==> src/rtl/danger_pkg.sv <==
// rtl/danger_pkg.sv - obstacle kind codes, sprite geometry and geometry lookup
package danger_pkg;

    typedef enum logic [2:0] {
        LOW_BIRD     = 3'd0,
        HIGH_BIRD    = 3'd1,
        SMALL_CACTUS = 3'd2,
        MANY_CACTUS  = 3'd3,
        BIG_CACTUS   = 3'd4,
        NOTHING      = 3'd5
    } danger_kind_e;

    localparam logic [6:0] SMALL_W = 7'd19;
    localparam logic [5:0] SMALL_H = 6'd36;
    localparam logic [6:0] BIG_W   = 7'd27;
    localparam logic [5:0] BIG_H   = 6'd50;
    localparam logic [6:0] MANY_W  = 7'd77;
    localparam logic [5:0] MANY_H  = 6'd49;
    localparam logic [6:0] BIRD_W  = 7'd44;
    localparam logic [5:0] BIRD_H  = 6'd33;

    localparam logic [9:0] CACTUS_Y_BASE    = 10'd298;
    localparam logic [9:0] LOW_BIRD_Y_BASE  = 10'd290;
    localparam logic [9:0] HIGH_BIRD_Y_BASE = 10'd250;

    // Second wing frame sits directly after the first in the bird ROM.
    localparam logic [16:0] BIRD_FRAME_WORDS = 17'd1452;

    typedef struct packed {
        logic [6:0] w;
        logic [5:0] h;
        logic [9:0] y_base;
    } danger_geom_t;

    function automatic danger_geom_t kind_geom(input logic [2:0] kind);
        danger_geom_t g;
        case (kind)
            LOW_BIRD:     g = '{w: BIRD_W,  h: BIRD_H,  y_base: LOW_BIRD_Y_BASE};
            HIGH_BIRD:    g = '{w: BIRD_W,  h: BIRD_H,  y_base: HIGH_BIRD_Y_BASE};
            SMALL_CACTUS: g = '{w: SMALL_W, h: SMALL_H, y_base: CACTUS_Y_BASE};
            MANY_CACTUS:  g = '{w: MANY_W,  h: MANY_H,  y_base: CACTUS_Y_BASE};
            BIG_CACTUS:   g = '{w: BIG_W,   h: BIG_H,   y_base: CACTUS_Y_BASE};
            default:      g = '{w: 7'd0,    h: 6'd0,    y_base: 10'd0};
        endcase
        return g;
    endfunction

    function automatic logic kind_drawable(input logic [2:0] kind);
        return kind <= 3'd4;
    endfunction

    function automatic logic kind_is_bird(input logic [2:0] kind);
        return (kind == LOW_BIRD) || (kind == HIGH_BIRD);
    endfunction

endpackage

==> src/rtl/danger_channel.sv <==
// rtl/danger_channel.sv - one obstacle channel: frame shadow, box test, ROM address, hit delay
module danger_channel
    import danger_pkg::*;
(
    input  logic        clk,
    input  logic        rst,
    input  logic        latch,
    input  logic        phase,
    input  logic [9:0]  h_cnt,
    input  logic [9:0]  v_cnt,
    input  logic [9:0]  pos_in,
    input  logic [2:0]  type_in,
    input  logic        en_in,
    output logic [16:0] rom_addr,
    output logic [2:0]  rom_kind,
    output logic        hit_s1
);

    logic [9:0]         pos_q;
    logic [2:0]         type_q;
    logic               en_q;
    danger_geom_t       geom;
    logic signed [11:0] left_x;
    logic signed [11:0] col_off;
    logic [9:0]         top_y;
    logic [9:0]         row_off;
    logic               in_box;
    logic               hit_s0;
    logic [16:0]        addr_next;

    // left_x may go negative: the box slides off the left edge but keeps its offsets.
    always_comb begin
        geom      = kind_geom(type_q);
        left_x    = $signed({2'b00, pos_q}) - $signed({5'b00000, geom.w}) + 12'sd1;
        col_off   = $signed({2'b00, h_cnt}) - left_x;
        top_y     = geom.y_base - {4'b0000, geom.h} + 10'd1;
        row_off   = v_cnt - top_y;
        in_box    = en_q && kind_drawable(type_q)
                    && (col_off >= 12'sd0) && (h_cnt <= pos_q)
                    && (v_cnt >= top_y) && (v_cnt <= geom.y_base);
        addr_next = 17'(row_off) * 17'(geom.w) + 17'(col_off)
                    + ((phase && kind_is_bird(type_q)) ? BIRD_FRAME_WORDS : 17'd0);
    end

    always_ff @(posedge clk or negedge rst) begin
        if (!rst) begin
            pos_q    <= 10'd0;
            type_q   <= NOTHING;
            en_q     <= 1'b0;
            rom_addr <= 17'd0;
            hit_s0   <= 1'b0;
            hit_s1   <= 1'b0;
        end else begin
            if (latch) begin
                pos_q  <= pos_in;
                type_q <= type_in;
                en_q   <= en_in;
            end
            if (in_box) begin
                rom_addr <= addr_next;
            end
            hit_s0 <= in_box;
            hit_s1 <= hit_s0;
        end
    end

    assign rom_kind = type_q;

endmodule

==> src/rtl/danger_sprite_engine.sv <==
// rtl/danger_sprite_engine.sv - N-channel obstacle renderer; DANGER_ANIM_EN enables bird wing animation
module danger_sprite_engine
    import danger_pkg::*;
#(
    parameter int               N_CH        = 3,
    parameter int               PIX_W       = 12,
    parameter logic [PIX_W-1:0] BG_COLOR    = 12'hFFF,
    parameter int               LATCH_LINE  = 308,
    parameter int               ANIM_FRAMES = 16
) (
    input  logic              clk,
    input  logic              rst,
    input  logic [9:0]        h_cnt,
    input  logic [9:0]        v_cnt,
    input  logic [N_CH*10-1:0] danger_pos,
    input  logic [N_CH*3-1:0]  danger_type,
    input  logic [N_CH-1:0]    danger_en,
    output logic [N_CH*17-1:0] rom_addr,
    output logic [N_CH*3-1:0]  rom_kind,
    input  logic [N_CH*PIX_W-1:0] rom_data,
    output logic [PIX_W-1:0]   pixel,
    output logic               danger_hit
);

    logic            latch;
    logic            anim_phase;
    logic [N_CH-1:0] hit_s1;
    logic [PIX_W-1:0] win_pix;
    logic            win_hit;

    // Sampled once per frame, below the playfield, so a frame never tears.
    assign latch = (v_cnt == 10'(LATCH_LINE)) && (h_cnt == 10'd0);

`ifdef DANGER_ANIM_EN
    localparam int FC_W = (ANIM_FRAMES > 1) ? $clog2(ANIM_FRAMES) : 1;

    logic [FC_W-1:0] frame_cnt;

    always_ff @(posedge clk or negedge rst) begin
        if (!rst) begin
            frame_cnt  <= '0;
            anim_phase <= 1'b0;
        end else if (latch) begin
            if (frame_cnt == FC_W'(ANIM_FRAMES - 1)) begin
                frame_cnt  <= '0;
                anim_phase <= ~anim_phase;
            end else begin
                frame_cnt <= frame_cnt + 1'b1;
            end
        end
    end
`else
    assign anim_phase = 1'b0;
`endif

    for (genvar i = 0; i < N_CH; i++) begin : g_ch
        danger_channel u_ch (
            .clk      (clk),
            .rst      (rst),
            .latch    (latch),
            .phase    (anim_phase),
            .h_cnt    (h_cnt),
            .v_cnt    (v_cnt),
            .pos_in   (danger_pos[10*i +: 10]),
            .type_in  (danger_type[3*i +: 3]),
            .en_in    (danger_en[i]),
            .rom_addr (rom_addr[17*i +: 17]),
            .rom_kind (rom_kind[3*i +: 3]),
            .hit_s1   (hit_s1[i])
        );
    end

    // Walk from the highest index down so the lowest opaque channel overrides.
    always_comb begin
        win_pix = BG_COLOR;
        win_hit = 1'b0;
        for (int i = N_CH - 1; i >= 0; i--) begin
            if (hit_s1[i] && (rom_data[i*PIX_W +: PIX_W] != BG_COLOR)) begin
                win_pix = rom_data[i*PIX_W +: PIX_W];
                win_hit = 1'b1;
            end
        end
    end

    always_ff @(posedge clk or negedge rst) begin
        if (!rst) begin
            pixel      <= BG_COLOR;
            danger_hit <= 1'b0;
        end else begin
            pixel      <= win_pix;
            danger_hit <= win_hit;
        end
    end

endmodule
==> config.mk <==
export PLATFORM = ihp-sg13g2
export DESIGN_NAME = danger_sprite_engine
export DESIGN_NICKNAME = d
export VERILOG_FILES = /design/src/rtl/danger_pkg.sv /design/src/rtl/danger_channel.sv /design/src/rtl/danger_sprite_engine.sv
export SDC_FILE = /design/constraint.sdc
export NUM_CORES = 1
export LEC_CHECK = 0
export ABC_AREA = 0
export BUFFER_PORTS_ARGS = -buffer_cell sg13g2_buf_2
export CAP_MARGIN = 20
export CORE_MARGIN = 20
export CORE_UTILIZATION = 40
export CTS_BUF_LIST = sg13g2_buf_16
export DETAILED_ROUTE_END_ITERATION = 10
export GPL_ROUTABILITY_DRIVEN = 0
export PLACE_DENSITY = 0.55
export SLEW_MARGIN = 20
export SYNTH_ARGS = -nofsm -noshare
export SYNTH_HDL_FRONTEND = slang
export SYNTH_SLANG_ARGS = --single-unit
==> constraint.sdc <==
create_clock -name clk -period 3.8 [get_ports clk]
set_input_delay 0.76 -clock clk [delete_from_list [all_inputs] [get_ports clk]]
set_output_delay 0.76 -clock clk [all_outputs]
set_load 0.005 [all_outputs]
After elaboration in Yosys (flattened, before gate mapping)
Index checks and enable logic that the tools add are counted.
{"block": "op_classes", "n_addsub": 21, "multipliers": 3, "div": 0, "order_cmp": 15, "n_eq_ne": 16, "shifts": 0, "muxes": 9, "bitwise_logic": 0, "reduce_logical": 23}
{"operator": "23-bit case mux with 5 select lines", "count": 3}
{"operator": "10-bit <= comparator", "count": 6}
{"operator": "17-bit adder", "count": 3}
{"operator": "10-bit by 7-bit multiplier with 17-bit output", "count": 3}
{"operator": "12-bit by 2-bit adder with 12-bit output, second input constant", "count": 3}
{"operator": "12-bit by 1-bit >= comparator with 1-bit output, second input constant", "count": 3}
{"operator": "12-bit 2-to-1 mux", "count": 3}
{"operator": "12-bit inequality test, second input constant", "count": 3}
{"operator": "11-bit by 12-bit subtractor with 12-bit output", "count": 3}
{"operator": "10-bit by 7-bit subtractor with 11-bit output", "count": 3}
{"operator": "10-bit by 1-bit adder with 10-bit output, second input constant", "count": 3}
{"operator": "10-bit >= comparator", "count": 3}
{"operator": "10-bit subtractor", "count": 3}
{"operator": "10-bit by 6-bit subtractor with 10-bit output", "count": 3}
{"operator": "1-bit logical AND", "count": 19}
{"operator": "3-bit by 2-bit == test with 1-bit output, second input constant", "count": 6}
{"operator": "10-bit by 9-bit == test with 1-bit output, second input constant", "count": 1}
{"operator": "10-bit logical NOT", "count": 1}
{"operator": "3-bit by 1-bit == test with 1-bit output, second input constant", "count": 3}
{"operator": "3-bit == test, second input constant", "count": 3}
{"operator": "3-bit <= comparator, second input constant", "count": 3}
{"operator": "3-bit logical NOT", "count": 3}
{"operator": "1-bit 2-to-1 mux", "count": 3}
{"block": "totals", "register_bits": 112, "latchBits": 0, "ram_bits": 0, "romBits": 0, "in_bits": 100, "out_inout_bits": 73, "elab_cells": 107, "memories": 0}

Longest topological paths before layout
Gate-level depths: netlist (run 1).
{"block": "logic_depth", "depth_word": 10, "mapped_depth": 27, "ltp_nobuf": 19}

By module
Synthesis (run 1) repeated with hierarchy kept, for this count alone.
{"block": "unflattened", "hier_cells": 2847, "hier_area_um2": 33070.8}
{"mod": "danger_channel", "n_inst": 3, "cells_each": 900, "area_per_inst_um2": 10362.7, "seq_area_each_um2": 1616.6}
{"mod": "danger_sprite_engine", "n_inst": 1, "cells_each": 147, "area_per_inst_um2": 1982.7, "seq_area_each_um2": 636.9}

Least setup slack after synthesis (run 1)
No wires, ideal clock.
{"block": "synth_path", "path_type": "in2reg", "from": "input v_cnt[2]", "to": "register g_ch[0].u_ch.rom_addr[11]", "setup_ns": 0.126, "t_arrival_ns": 3.683, "required_time_ns": 3.674, "path_slack_ns": -0.009, "cell_stages": 25, "n_path_buf": 6, "path_cell_list": "buf_4 > and2_1 > buf_4 > o21ai_1 > buf_2 > a221oi_1 > buf_2 > and4_1 > nor2_1 > a22oi_1 > buf_2 > mux2_1 > a221oi_1 > xor2_1 > xnor2_1 > xor2_1 > xnor2_1 > nand3_1 > a221oi_1 > buf_4 > a21o_2 > a22oi_1 > nor4_2 > xnor2_1 > o21ai_1"}
{"block": "synth_via", "elab_chain_len": 3, "elab_cells_between_ends": 7, "cone_classes": "2 x add/sub; 1 x mul; 2 x order compare; 2 x reduce/logical"}
{"element": "start: declaration", "line": "danger_sprite_engine.sv:14", "text": "input logic [9:0] v_cnt,"}
{"element": "10-bit subtractor / 10-bit >= comparator (equally long branches)", "line": "danger_channel.sv:37, danger_channel.sv:40"}
{"element": "10-bit by 7-bit multiplier with 17-bit output / 1-bit logical AND (equally long branches)", "line": "danger_channel.sv:41, danger_channel.sv:40"}
{"element": "17-bit adder / 1-bit logical AND (equally long branches)", "line": "danger_channel.sv:41, danger_channel.sv:40"}
{"element": "end signal: assignment", "line": "danger_channel.sv:60", "text": "rom_addr <= addr_next;"}
{"element": "end: declaration", "line": "danger_channel.sv:14", "text": "output logic [16:0] rom_addr,"}
Several ways; a longest one is shown, not always the timed one.
A chain may end at the register's enable or synchronous reset.

Worst setup path after layout (run 1)
{"block": "layout_path", "from": "input v_cnt[2]", "to": "register g_ch[2].u_ch.rom_addr[11]"}
{"block": "layout_via", "elab_chain_len": 3, "elab_cells_between_ends": 7, "cone_classes": "2 x add/sub; 1 x mul; 2 x order compare; 2 x reduce/logical"}
{"element": "10-bit subtractor / 10-bit >= comparator (equally long branches)", "line": "danger_channel.sv:37, danger_channel.sv:40"}
{"element": "10-bit by 7-bit multiplier with 17-bit output / 1-bit logical AND (equally long branches)", "line": "danger_channel.sv:41, danger_channel.sv:40"}
{"element": "17-bit adder / 1-bit logical AND (equally long branches)", "line": "danger_channel.sv:41, danger_channel.sv:40"}
{"element": "end signal: assignment", "line": "danger_channel.sv:60"}
{"element": "end: declaration", "line": "danger_channel.sv:14"}
Several ways; a longest one is shown, not always the timed one.

==> flow_metrics.py, run 1 <==
metrics = {
    "final_layout": {
        "final_common_cell": "buf_1",
        "drive_above_1_share_pct": 8.64,
        "area_growth_pct": 14.7,
        "final_cell_mix": "652 x buf_1, 322 x o21ai_1, 287 x nor2_1, 285 x nand2_1, 266 x xnor2_1",
        "finalNetCount": 3621,
        "fin_cells": 3519,
        "post-route-util_pct": 46.4,
        "diodes": 0,
    },
    "global_route": {
        "grt_usage_pct": 11.8,
        "use_metal2_pct": 28.4,
        "grt_pass1_wl_mm": 149,
        "grt_overflow": 0,
        "use_metal3_pct": 19.4,
        "grt_max_degree": 17,
        "grt_pass1_vias": 21568,
        "use_metal4_pct": 0.106,
        "antenna_found_initial": 0,
        "busiest_layer": "Metal2",
    },
    "power_and_ir_drop": {
        "clkPwrFrac_pct": 32.4,
        "internal_power_w": 0.00245,
        "switching_share_pct": 23.0,
        "power_frac_comb_pct": 18.6,
        "finalPower_w": 0.00319,
        "vdd_drop_max_mv": 3.36,
        "power_density_nw_per_um2": 82.4,
        "switchingPower_w": 0.000734,
        "p_seq_share_pct": 49.0,
        "p_leak_nw": 2930,
    },
    "sta": {
        "worst_hold_slack_ns": 0.191,
        "drv_slew": 0,
        "grt_setup_unrepaired": "yes",
        "relSlewSlack_pct": 78.6,
        "setup_violations": 0,
        "finClkSkew_ns": 0.0503,
        "worst_slew_pin_slew_ns": 0.537,
        "final-hold-violation-count": 0,
        "drv_fanout": 1,
        "fmax_mhz": 264,
        "fin_crit_ns": 3.79,
        "min_period_over_period_pct": 99.6,
    },
    "routing": {
        "dr.pass1.iters": 5,
        "drt-initial-drc-count": 1657,
        "drt-total-wl_mm": 99.7,
        "antenna_left": 0,
        "wl_per_cell_um": 28.3,
        "viasPerCell": 6.49,
        "drc": 0,
        "vias": 22831,
    },
    "floorplan": {
        "core_area_um2": 83300,
        "die_h_um": 330,
        "io_pins": 173,
        "die_w_um": 330,
        "nWellTaps": 0,
        "initial_core_util_pct": 40.5,
        "rows": 76,
        "dieArea_um2": 109000,
    },
    "critical_path": {
        "cp-startpoint": "v_cnt[2]",
        "r2r_start": "g_ch[0].u_ch.rom_kind[2]",
        "crit_slowest_cell": "a221oi_1",
        "startpoint_type": "input pin",
        "end_kind": "flop",
        "cpMostUsedCell": "buf_1",
        "path_class": "in -> reg",
        "cp_slowest_stage_delay_ns": 0.23,
        "required_ns": 3.95,
        "worst-path-max-fanout": 8,
        "crit_arrival_ns": 3.93,
    },
    "clocking": {
        "postCtsHoldBufs": 0,
        "insertion_delay_ns": 0.27,
        "h-tree-depth": 4,
        "root_buffer": "buf_16",
        "cts.path.max_buffers": 2,
        "clkSinkCount": 112,
        "path_clk_slew_ns": 0.03,
        "cts_tree": "built",
        "numCtsBuffers": 17,
    },
    "synthesis": {
        "synth_nets": 3054,
        "syn_inst": 2954,
        "ys_seq_area_share_pct": 16.3,
        "synth_cell_types": 40,
        "netlist_top_cells_area": "dfrbpq_1 16%, xnor2_1 11%, o21ai_1 8.7%, nor2_1 6.2%, nand2_1 6.1%",
        "syn_area_per_cell_um2": 11.4,
        "synth-seq-cells": 112,
        "ys_warn_count": 1,
        "yosys.area.top_type_share_pct": 16.3,
        "synth_area_leader_cell": "dfrbpq_1",
        "synth_area_um2": 33700,
        "synth_ff_type": "dfrbpq_1",
    },
    "run": {
        "cap_violations": 0,
    },
    "run_status": {
        "status": "finished, violations left",
        "violations": "max-fanout violations",
    },
    "worst_hold_path": {
        "min_path_type": "reg -> reg",
        "min-delay-start": "g_ch[2].u_ch.hit_s0",
    },
    "placement": {
        "dpl.hpwl_mm": 84.6,
        "numPortBuffers": 172,
        "dp.cells": 3483,
    },
}
==> through the flow <==
step	setup WS (ns)	setup TNS, ns	cell area [um^2]
6_report	0.0136	0	38700
5_1_grt	-0.0294	-0.0525	38700
4_1_cts	0.0785	0	38500
3_5_place_dp	-0.186	-0.966	37700
3_3_place_gp	-0.141	-0.437	37700
2_1_floorplan	0.00255	0	33700
==> power groups by stage <==
stage / registers, W / logic, W / clock network (W)
4_1_cts: 0.00156 / 0.000585 / 0.00106
2_1_floorplan: 0.00158 / 0.000344 / 0
5_1_grt: 0.00156 / 0.000648 / 0.00113
6_report: 0.00156 / 0.000593 / 0.00103
3_3_place_gp: 0.00158 / 0.000574 / 0
3_5_place_dp: 0.00158 / 0.000582 / 0
==> cells by family (layout without fill, tap and decap cells) <==
family,count (synthesis),count (layout),share of synthesized area [%]
flops,112,112,16.3
buf+inv,456,1021,10.9
xor+xnor,330,330,14.2
compound gates,777,777,23.4
mux,64,64,3.51
simple gates,1215,1215,31.7
==> worst max-delay path: cells and delay by family <==
family,cells,cell delay [ns]
buffers and inverters,13,1.06
AOI/OAI and AO/OA,8,0.96
and+or+nand+nor,7,0.77
xor gates and xnor gates,2,0.38
==> per-layer routing <==
metal | wire [um] | vias to the layer above | part of all wire [%]
Metal5 | 255 | - | 0.26
Metal4 | 6900 | 25 | 6.9
Metal3 | 45200 | 1045 | 45
Metal2 | 47400 | 10441 | 48
Metal1 | - | 11320 | -
==> sequential cells by signal, summed over array words and instances, names as in the netlist <==
| register | count |
|---|---|
| g_ch.u_ch.hit_s0 | 3 |
| g_ch.u_ch.pos_q | 30 |
| g_ch.u_ch.en_q | 3 |
| g_ch.u_ch.rom_addr | 51 |
| g_ch.u_ch.rom_kind | 9 |
| danger_hit | 1 |
| pixel | 12 |
| g_ch.u_ch.hit_s1 | 3 |
==> synthesized netlist by cell type (48+ instances only) <==
master    count
a21o_1       67
a21oi_1     222
a221oi_1     76
a22oi_1      85
and2_1       66
buf_1       254
buf_2        69
dfrbpq_1    112
inv_1        93
mux2_1       62
nand2_1     285
nand2b_1     86
nand3_1     102
nor2_1      287
nor2b_1      56
nor3_1       88
o21ai_1     322
or2_1        48
xnor2_1     266
xor2_1       64
==> path summary, 6_finish.rpt <==
kind / endpoint / slack, ns / cells past startpoint
worst max-delay path: g_ch[2].u_ch.rom_addr[11] / 0.01 / 30
worst min-delay path: g_ch[2].u_ch.hit_s1 / 0.19 / 0
worst max register to register: g_ch[0].u_ch.rom_addr[11] / 0.16 / 21
worst min register to register: g_ch[2].u_ch.hit_s1 / 0.19 / 0
max in group asynchronous: g_ch[2].u_ch.rom_kind[2] / 2.21 / 4
min in group asynchronous: g_ch[0].u_ch.rom_addr[16] / 0.79 / 1
==> area by class of cell <==
cell class / instances / area (um^2)
fillers: 5409 / 44600
flip-flops and latches: 112 / 5490
multi-input cells: 2386 / 24600
clock buffers: 17 / 771
inverters: 97 / 535
repair buffers: 907 / 7300
==> repair_timing <==
item,in CTS,in global routing
gates resized for setup,0,9
setup endpoints to repair,0,5
setup buffers,0,19
(Power assumes the default switching activity.)
==> run 2, diff against run 1 <==
--- a/config.mk
+++ b/config.mk
@@ -17,4 +17,5 @@
 export SLEW_MARGIN = 20
 export SYNTH_ARGS = -nofsm -noshare
 export SYNTH_HDL_FRONTEND = slang
+export SYNTH_HIERARCHICAL = 1
 export SYNTH_SLANG_ARGS = --single-unit
==> flow_metrics.py, run 2 <==
metrics = {
    "sta": {
        "min_period_over_period_pct": 102,
        "fin_crit_ns": 3.89,
        "finClkSkew_ns": 0.0130,
        "drv_fanout": 1,
        "worst_hold_slack_ns": 0.193,
        "setup_violations": 3,
        "drv_slew": 0,
        "final-hold-violation-count": 0,
        "fmax_mhz": 257,
        "relSlewSlack_pct": 85.3,
        "setup_ws_ns": -0.0855,
        "grt_setup_unrepaired": "yes",
        "worst_slew_pin_slew_ns": 0.370,
    },
    "global_route": {
        "use_metal4_pct": 0.282,
        "grt_pass1_wl_mm": 142,
        "antenna_found_initial": 0,
        "use_metal3_pct": 17.3,
        "busiest_layer": "Metal2",
        "grt_pass1_vias": 21862,
        "grt_overflow": 0,
        "grt_usage_pct": 10.9,
        "use_metal2_pct": 27.0,
        "grt_max_degree": 17,
    },
    "routing": {
        "drt-total-wl_mm": 92.0,
        "vias": 22854,
        "antenna_left": 0,
        "drt-initial-drc-count": 1413,
        "drc": 0,
        "dr.pass1.iters": 6,
        "wl_per_cell_um": 24.9,
        "viasPerCell": 6.18,
    },
    "floorplan": {
        "nWellTaps": 0,
        "initial_core_util_pct": 40.6,
        "rows": 75,
        "io_pins": 173,
        "die_h_um": 328,
        "dieArea_um2": 107000,
        "core_area_um2": 81400,
        "die_w_um": 328,
    },
    "synthesis": {
        "synthXorXnorAreaFrac_pct": 15.0,
        "synth-seq-cells": 112,
        "synth_common_cells": "277 x o21ai_1, 273 x nand2_1, 273 x nor2_1",
        "yosys.area.top_type_share_pct": 16.6,
        "synth_area_um2": 33100,
        "synth.mux.area_fraction_pct": 3.16,
        "synth_compound_area_share_pct": 22.1,
        "ys_warn_count": 6,
        "ys_seq_area_share_pct": 16.6,
        "synth_most_common_cell": "o21ai_1",
        "synth-simple-area-share_pct": 34.4,
        "syn_area_per_cell_um2": 11.6,
        "synth_comb_area_leader": "simple AND/OR/NAND/NOR gates",
        "syn_inst": 2847,
        "synth_area_leader_cell": "dfrbpq_1",
        "synth_cell_types": 39,
        "netlist_top_cells_area": "dfrbpq_1 17%, xnor2_1 11%, o21ai_1 7.6%, nand2_1 6.0%, nor2_1 6.0%",
        "synth_ff_type": "dfrbpq_1",
    },
    "critical_path": {
        "reg2reg_depth": 24,
        "path_class": "in -> reg",
        "startpoint_type": "input pin",
        "rrSetupSlack_ns": 0.03,
        "crit_arrival_ns": 4.00,
        "r2r_start": "g_ch[1].u_ch/rom_kind[2]",
        "worstReg2RegEnd": "g_ch[1].u_ch/rom_addr[10]",
        "end_kind": "flop",
        "required_ns": 3.92,
        "worst-path-max-fanout": 6,
    },
    "final_layout": {
        "largest_register_ffs": 51,
        "fillerInstances": 5217,
        "final_common_cell": "buf_1",
        "post-route-util_pct": 50.1,
        "reg_top3": "g_ch.u_ch/rom_addr (51), g_ch.u_ch/pos_q (30), pixel (12)",
        "diodes": 0,
        "finalNetCount": 3801,
        "regMostFlops": "g_ch.u_ch/rom_addr",
        "area_growth_pct": 23.3,
        "final_cell_mix": "766 x buf_1, 277 x o21ai_1, 270 x nor2_1, 269 x nand2_1, 258 x xnor2_1",
        "drive_above_1_share_pct": 11.2,
    },
    "clocking": {
        "numCtsBuffers": 17,
        "h-tree-depth": 4,
        "root_buffer": "buf_16",
        "postCtsHoldBufs": 0,
        "insertion_delay_ns": 0.24,
        "cts_tree": "built",
        "cts.path.max_buffers": 2,
        "path_clk_slew_ns": 0.03,
        "clkSinkCount": 112,
    },
    "power_and_ir_drop": {
        "power_density_nw_per_um2": 80.0,
        "p_leak_nw": 2680,
        "vdd_drop_max_mv": 4.55,
    },
    "run_status": {
        "status": "finished, violations left",
        "violations": "max-fanout violations, negative setup slack",
    },
    "worst_hold_path": {
        "min_path_type": "reg -> reg",
        "min_to": "g_ch[0].u_ch/hit_s1",
        "min-delay-start": "g_ch[0].u_ch/hit_s0",
        "worstHoldPathCells": 0,
    },
    "placement": {
        "numPortBuffers": 172,
        "dpl.hpwl_mm": 76.6,
    },
    "run": {
        "cap_violations": 0,
    },
}
[run 2: cell count changes in the layout (fill, tap and decap cells not counted), sizes merged, moves of 19 or more]
cell    previous run  this run
xor2              64        84
o21ai            322       277
buf              924      1070
inv               97       133
nand3            102        78
nor2b             57        82
nor4              48        73
and2              66       102
nand2b            87        68
[run 2: per-stage QoR]
step | power [W] | setup slack [ns] | TNS, ns | cell area [um^2] | instances
floorplan | 0.00194 | 0.00712 | 0 | 33300 | 2855
global placement | 0.00219 | -0.322 | -1.43 | 39100 | 3620
detailed placement | 0.00221 | -0.344 | -1.95 | 39100 | 3620
CTS | 0.00326 | 0.00323 | 0 | 39900 | 3641
global route | 0.00340 | -0.237 | -1.13 | 40800 | 3699
finish | 0.00326 | -0.0855 | -0.198 | 40800 | 3699
[run 2: report_power, final]
part	total (W)	internal [W]	switching (W)
clock	0.00104	0.000647	0.000393
combinational	0.000658	0.000295	0.000363
sequential	0.00156	0.00156	0.0000000333
[run 2: repair_timing]
action,CTS,global route
resized for setup,5,75
cloned,0,0
setup buffers,4,58
endpoints found under the hold margin,0,0
endpoints found under the setup margin,5,8
pin swaps,5,104
[run 2: cell families after synthesis]
logic type	after synthesis
and+or+nand+nor	1261
AOI/OAI and AO/OA	715
buffers and inverters	359
xor gates and xnor gates	342
DFF	112
muxes	57
other	1
[run 2: per-layer routing]
metal / part of all wire (%) / wire, um / vias up
Metal1: - / - / 11659
Metal5: 0.10 / 92 / -
Metal3: 44 / 40200 / 798
Metal2: 51 / 47000 / 10384
Metal4: 5.1 / 4730 / 13
[run 2: worst max path at each step]
stage                   from                   endpoint  slack [ns]  cells after the start
floorplan           v_cnt[1]  g_ch[0].u_ch/rom_addr[11]       0.007                     23
global placement    h_cnt[0]  g_ch[2].u_ch/rom_addr[11]       -0.32                     23
detailed placement  v_cnt[2]  g_ch[1].u_ch/rom_addr[11]       -0.34                     25
CTS                 v_cnt[2]  g_ch[0].u_ch/rom_addr[11]       0.003                     24
global route        v_cnt[2]  g_ch[2].u_ch/rom_addr[11]       -0.24                     26
finish              h_cnt[0]  g_ch[1].u_ch/rom_addr[10]       -0.09                     23
[run 2: final cells by class]
type                       count  area (um^2)  area share [%]
timing repair buffer        1053         8710            21.3
clock buffer                  17          771            1.89
multi-input combinational   2375        25000            61.3
inverter                     133          733            1.80
tie                            9         65.3           0.160
sequential                   112         5500            13.5
[run 2: critical path, cell delays in order]
cell and delay (ns):
buf_16 0.06, nor2b_1 0.08, mux2_2 0.16, a221oi_1 0.23
a22oi_1 0.12, a221oi_1 0.23, buf_2 0.14, buf_1 0.11
a221oi_1 0.13, buf_8 0.12, nor3_2 0.16, nor4_1 0.10
or4_1 0.25, or3_2 0.26, buf_1 0.10, o21ai_1 0.11
a21oi_2 0.11, xnor2_1 0.12, xnor2_1 0.17, buf_1 0.12
xor2_1 0.12, xnor2_1 0.13, o21ai_1 0.10
==> run 3, diff against run 2 <==
--- a/config.mk
+++ b/config.mk
@@ -13,7 +13,7 @@
 export CTS_BUF_LIST = sg13g2_buf_16
 export DETAILED_ROUTE_END_ITERATION = 10
 export GPL_ROUTABILITY_DRIVEN = 0
-export PLACE_DENSITY = 0.55
+export PLACE_DENSITY = 0.67
 export SLEW_MARGIN = 20
 export SYNTH_ARGS = -nofsm -noshare
 export SYNTH_HDL_FRONTEND = slang
==> flow_metrics.py, run 3 (same netlist as run 2, synthesis figures left out) <==
metrics = {
    "run_status": {
        "status": "finished, violations left",
        "violations": "max-fanout violations, negative setup slack",
    },
    "global_route": {
        "antenna_found_initial": 1,
        "grt_max_degree": 17,
        "grt_usage_pct": 10.7,
        "grt_pass1_wl_mm": 139,
        "grt_pass1_vias": 21698,
        "grt_overflow": 0,
    },
    "clocking": {
        "root_buffer": "buf_16",
        "postCtsHoldBufs": 0,
        "path_clk_slew_ns": 0.03,
        "insertion_delay_ns": 0.24,
        "cts.path.max_buffers": 2,
        "cts_tree": "built",
        "numCtsBuffers": 17,
        "clkSinkCount": 112,
        "h-tree-depth": 4,
    },
    "critical_path": {
        "startpoint_type": "input pin",
        "path_buf_inv": 5,
        "cp-startpoint": "h_cnt[0]",
        "cp_slowest_stage_delay_ns": 0.21,
        "crit_arrival_ns": 4.01,
        "cpMostUsedCell": "a221oi_1",
        "required_ns": 3.92,
        "r2r_start": "g_ch[0].u_ch/rom_kind[1]",
        "path_class": "in -> reg",
        "crit_slowest_cell": "a221oi_1",
        "worst-path-max-fanout": 7,
        "crit_chain": "buf_16 -> nor2b_2 -> mux2_2 -> a221oi_1 -> a22oi_1 -> a221oi_1 -> buf_2 -> a21o_2 -> a221oi_1 -> buf_8 -> nor3_2 -> buf_1 -> nor4_1 -> or3_1 -> nor3_2 -> a221oi_1 -> nor4_2 -> xor2_1 -> a221oi_1 -> buf_1 -> o21ai_1 -> a21o_1 -> a221oi_1 -> mux2_1",
        "end_kind": "flop",
        "path_delay_family": "compound AO/OA/AOI/OAI gates",
    },
    "routing": {
        "viasPerCell": 6.35,
        "wl_metal3_mm": 39.1,
        "drt-total-wl_mm": 91.3,
        "wl_per_cell_um": 24.7,
        "vias": 23488,
        "wl_metal2_mm": 44.1,
        "drt-initial-drc-count": 2150,
        "drc": 0,
        "antenna_left": 0,
        "wl_metal4_mm": 7.79,
        "dr.pass1.iters": 5,
    },
    "floorplan": {
        "dieArea_um2": 107000,
        "die_w_um": 328,
        "core_area_um2": 81400,
        "die_h_um": 328,
        "initial_core_util_pct": 40.6,
        "nWellTaps": 0,
        "rows": 75,
        "io_pins": 173,
    },
    "placement": {
        "dpl.hpwl_mm": 75.3,
        "numPortBuffers": 172,
        "dp.cells": 3579,
    },
    "sta": {
        "relSlewSlack_pct": 86.4,
        "fmax_mhz": 258,
        "drv_slew": 0,
        "worst_slew_pin_slew_ns": 0.342,
        "final-hold-violation-count": 0,
        "min_period_over_period_pct": 102,
        "grt_setup_unrepaired": "yes",
        "fin_crit_ns": 3.88,
        "drv_fanout": 1,
        "setup_violations": 3,
        "worst_hold_slack_ns": 0.190,
        "tns_ns": -0.143,
        "setup_ws_ns": -0.0820,
        "finClkSkew_ns": 0.00669,
    },
    "final_layout": {
        "final_cell_mix": "764 x buf_1, 277 x o21ai_1, 270 x nand2_1, 268 x nor2_1",
        "regMostFlops": "g_ch.u_ch/rom_addr",
        "diodes": 0,
        "drive_above_1_share_pct": 11.6,
        "fin_cells": 3698,
        "register_area_um2": 5500,
        "reg_top3": "g_ch.u_ch/rom_addr (51), g_ch.u_ch/pos_q (30), pixel (12)",
        "fillerInstances": 4990,
        "multi_input_area_um2": 25100,
        "area_growth_pct": 23.1,
        "finalNetCount": 3800,
        "largest_register_ffs": 51,
        "final_common_cell": "buf_1",
    },
    "power_and_ir_drop": {
        "vdd_drop_max_mv": 17.5,
        "finalPower_w": 0.00326,
        "p_leak_nw": 2730,
        "power_density_nw_per_um2": 80.0,
    },
    "worst_hold_path": {
        "min-delay-start": "g_ch[2].u_ch/hit_s0",
        "min_path_type": "reg -> reg",
    },
    "run": {
        "cap_violations": 0,
    },
}
-- run 3: cell types whose count changed in the layout (fill, tap and decap cells not counted), sizes merged --
cell / delta
buf: -1
-- run 3: final timing paths --
| kind | to | depth (start not counted) | slack, ns |
|---|---|---|---|
| max in group asynchronous | g_ch[0].u_ch/rom_addr[12] | 4 | 2.17 |
| setup / recovery | g_ch[1].u_ch/rom_addr[11] | 24 | -0.08 |
| hold reg to reg | g_ch[2].u_ch/hit_s1 | 0 | 0.19 |
| hold / removal | g_ch[2].u_ch/hit_s1 | 0 | 0.19 |
| setup reg to reg | g_ch[0].u_ch/rom_addr[11] | 27 | -0.04 |
| min in group asynchronous | g_ch[1].u_ch/rom_kind[1] | 1 | 0.85 |
-- run 3: worst reg2reg max path, stage by stage (launching register included) --
cell      delay [ns]
dfrbpq_1        0.21
buf_4           0.13
buf_1           0.12
nand2_1         0.09
o21ai_1         0.07
buf_1           0.19
a21oi_1         0.14
a221oi_1        0.16
buf_2           0.12
nand2_1         0.06
o21ai_1         0.07
buf_1           0.17
nand3_1         0.11
nand3_1         0.09
buf_1           0.18
nor4_2          0.08
or4_1           0.24
buf_1           0.09
nor3_2          0.13
buf_2           0.12
a21oi_2         0.06
nor4_2          0.20
xor2_1          0.13
a221oi_1        0.25
o21ai_1         0.09
a21o_1          0.12
a221oi_1        0.16
mux2_1          0.13
-- run 3: area by class of cell --
type / instances / area share (%)
timing repair buffer: 1052 / 20.9
inverter: 133 / 1.80
clock buffer: 17 / 1.89
tie: 9 / 0.160
multi-input combinational: 2375 / 61.7
sequential: 112 / 13.5
-- run 3: metal layers --
metal / vias to the layer above / part of all wire (%) / track usage, %
Metal1: 11641 / - / -
Metal2: 10530 / 48 / 26.4
Metal3: 1285 / 43 / 16.6
Metal4: 32 / 8.5 / 0.619
Metal5: - / 0.32 / 0
-- run 3: what timing repair did --
item,in CTS,in global routing
pin swaps,38,131
resized for setup,13,81
setup endpoints to repair,4,8
setup buffers,21,82
-- run 3: where the power goes --
group	internal, W	total [W]	switching, W
clock	0.000647	0.00104	0.000388
sequential	0.00156	0.00156	0.0000000298
combinational	0.000288	0.000657	0.000368
total	0.00250	0.00326	0.000756
-- run 3: per-stage QoR --
step | cell area (um^2) | util (%) | setup slack [ns]
after floorplan | 33300 | - | 0.00712
after global placement | 38700 | 47.6 | -0.221
after detailed placement | 38700 | 47.6 | -0.403
after CTS | 39700 | 48.8 | -0.00174
after global routing | 40700 | 50.0 | -0.264
final | 40700 | 50.0 | -0.0820
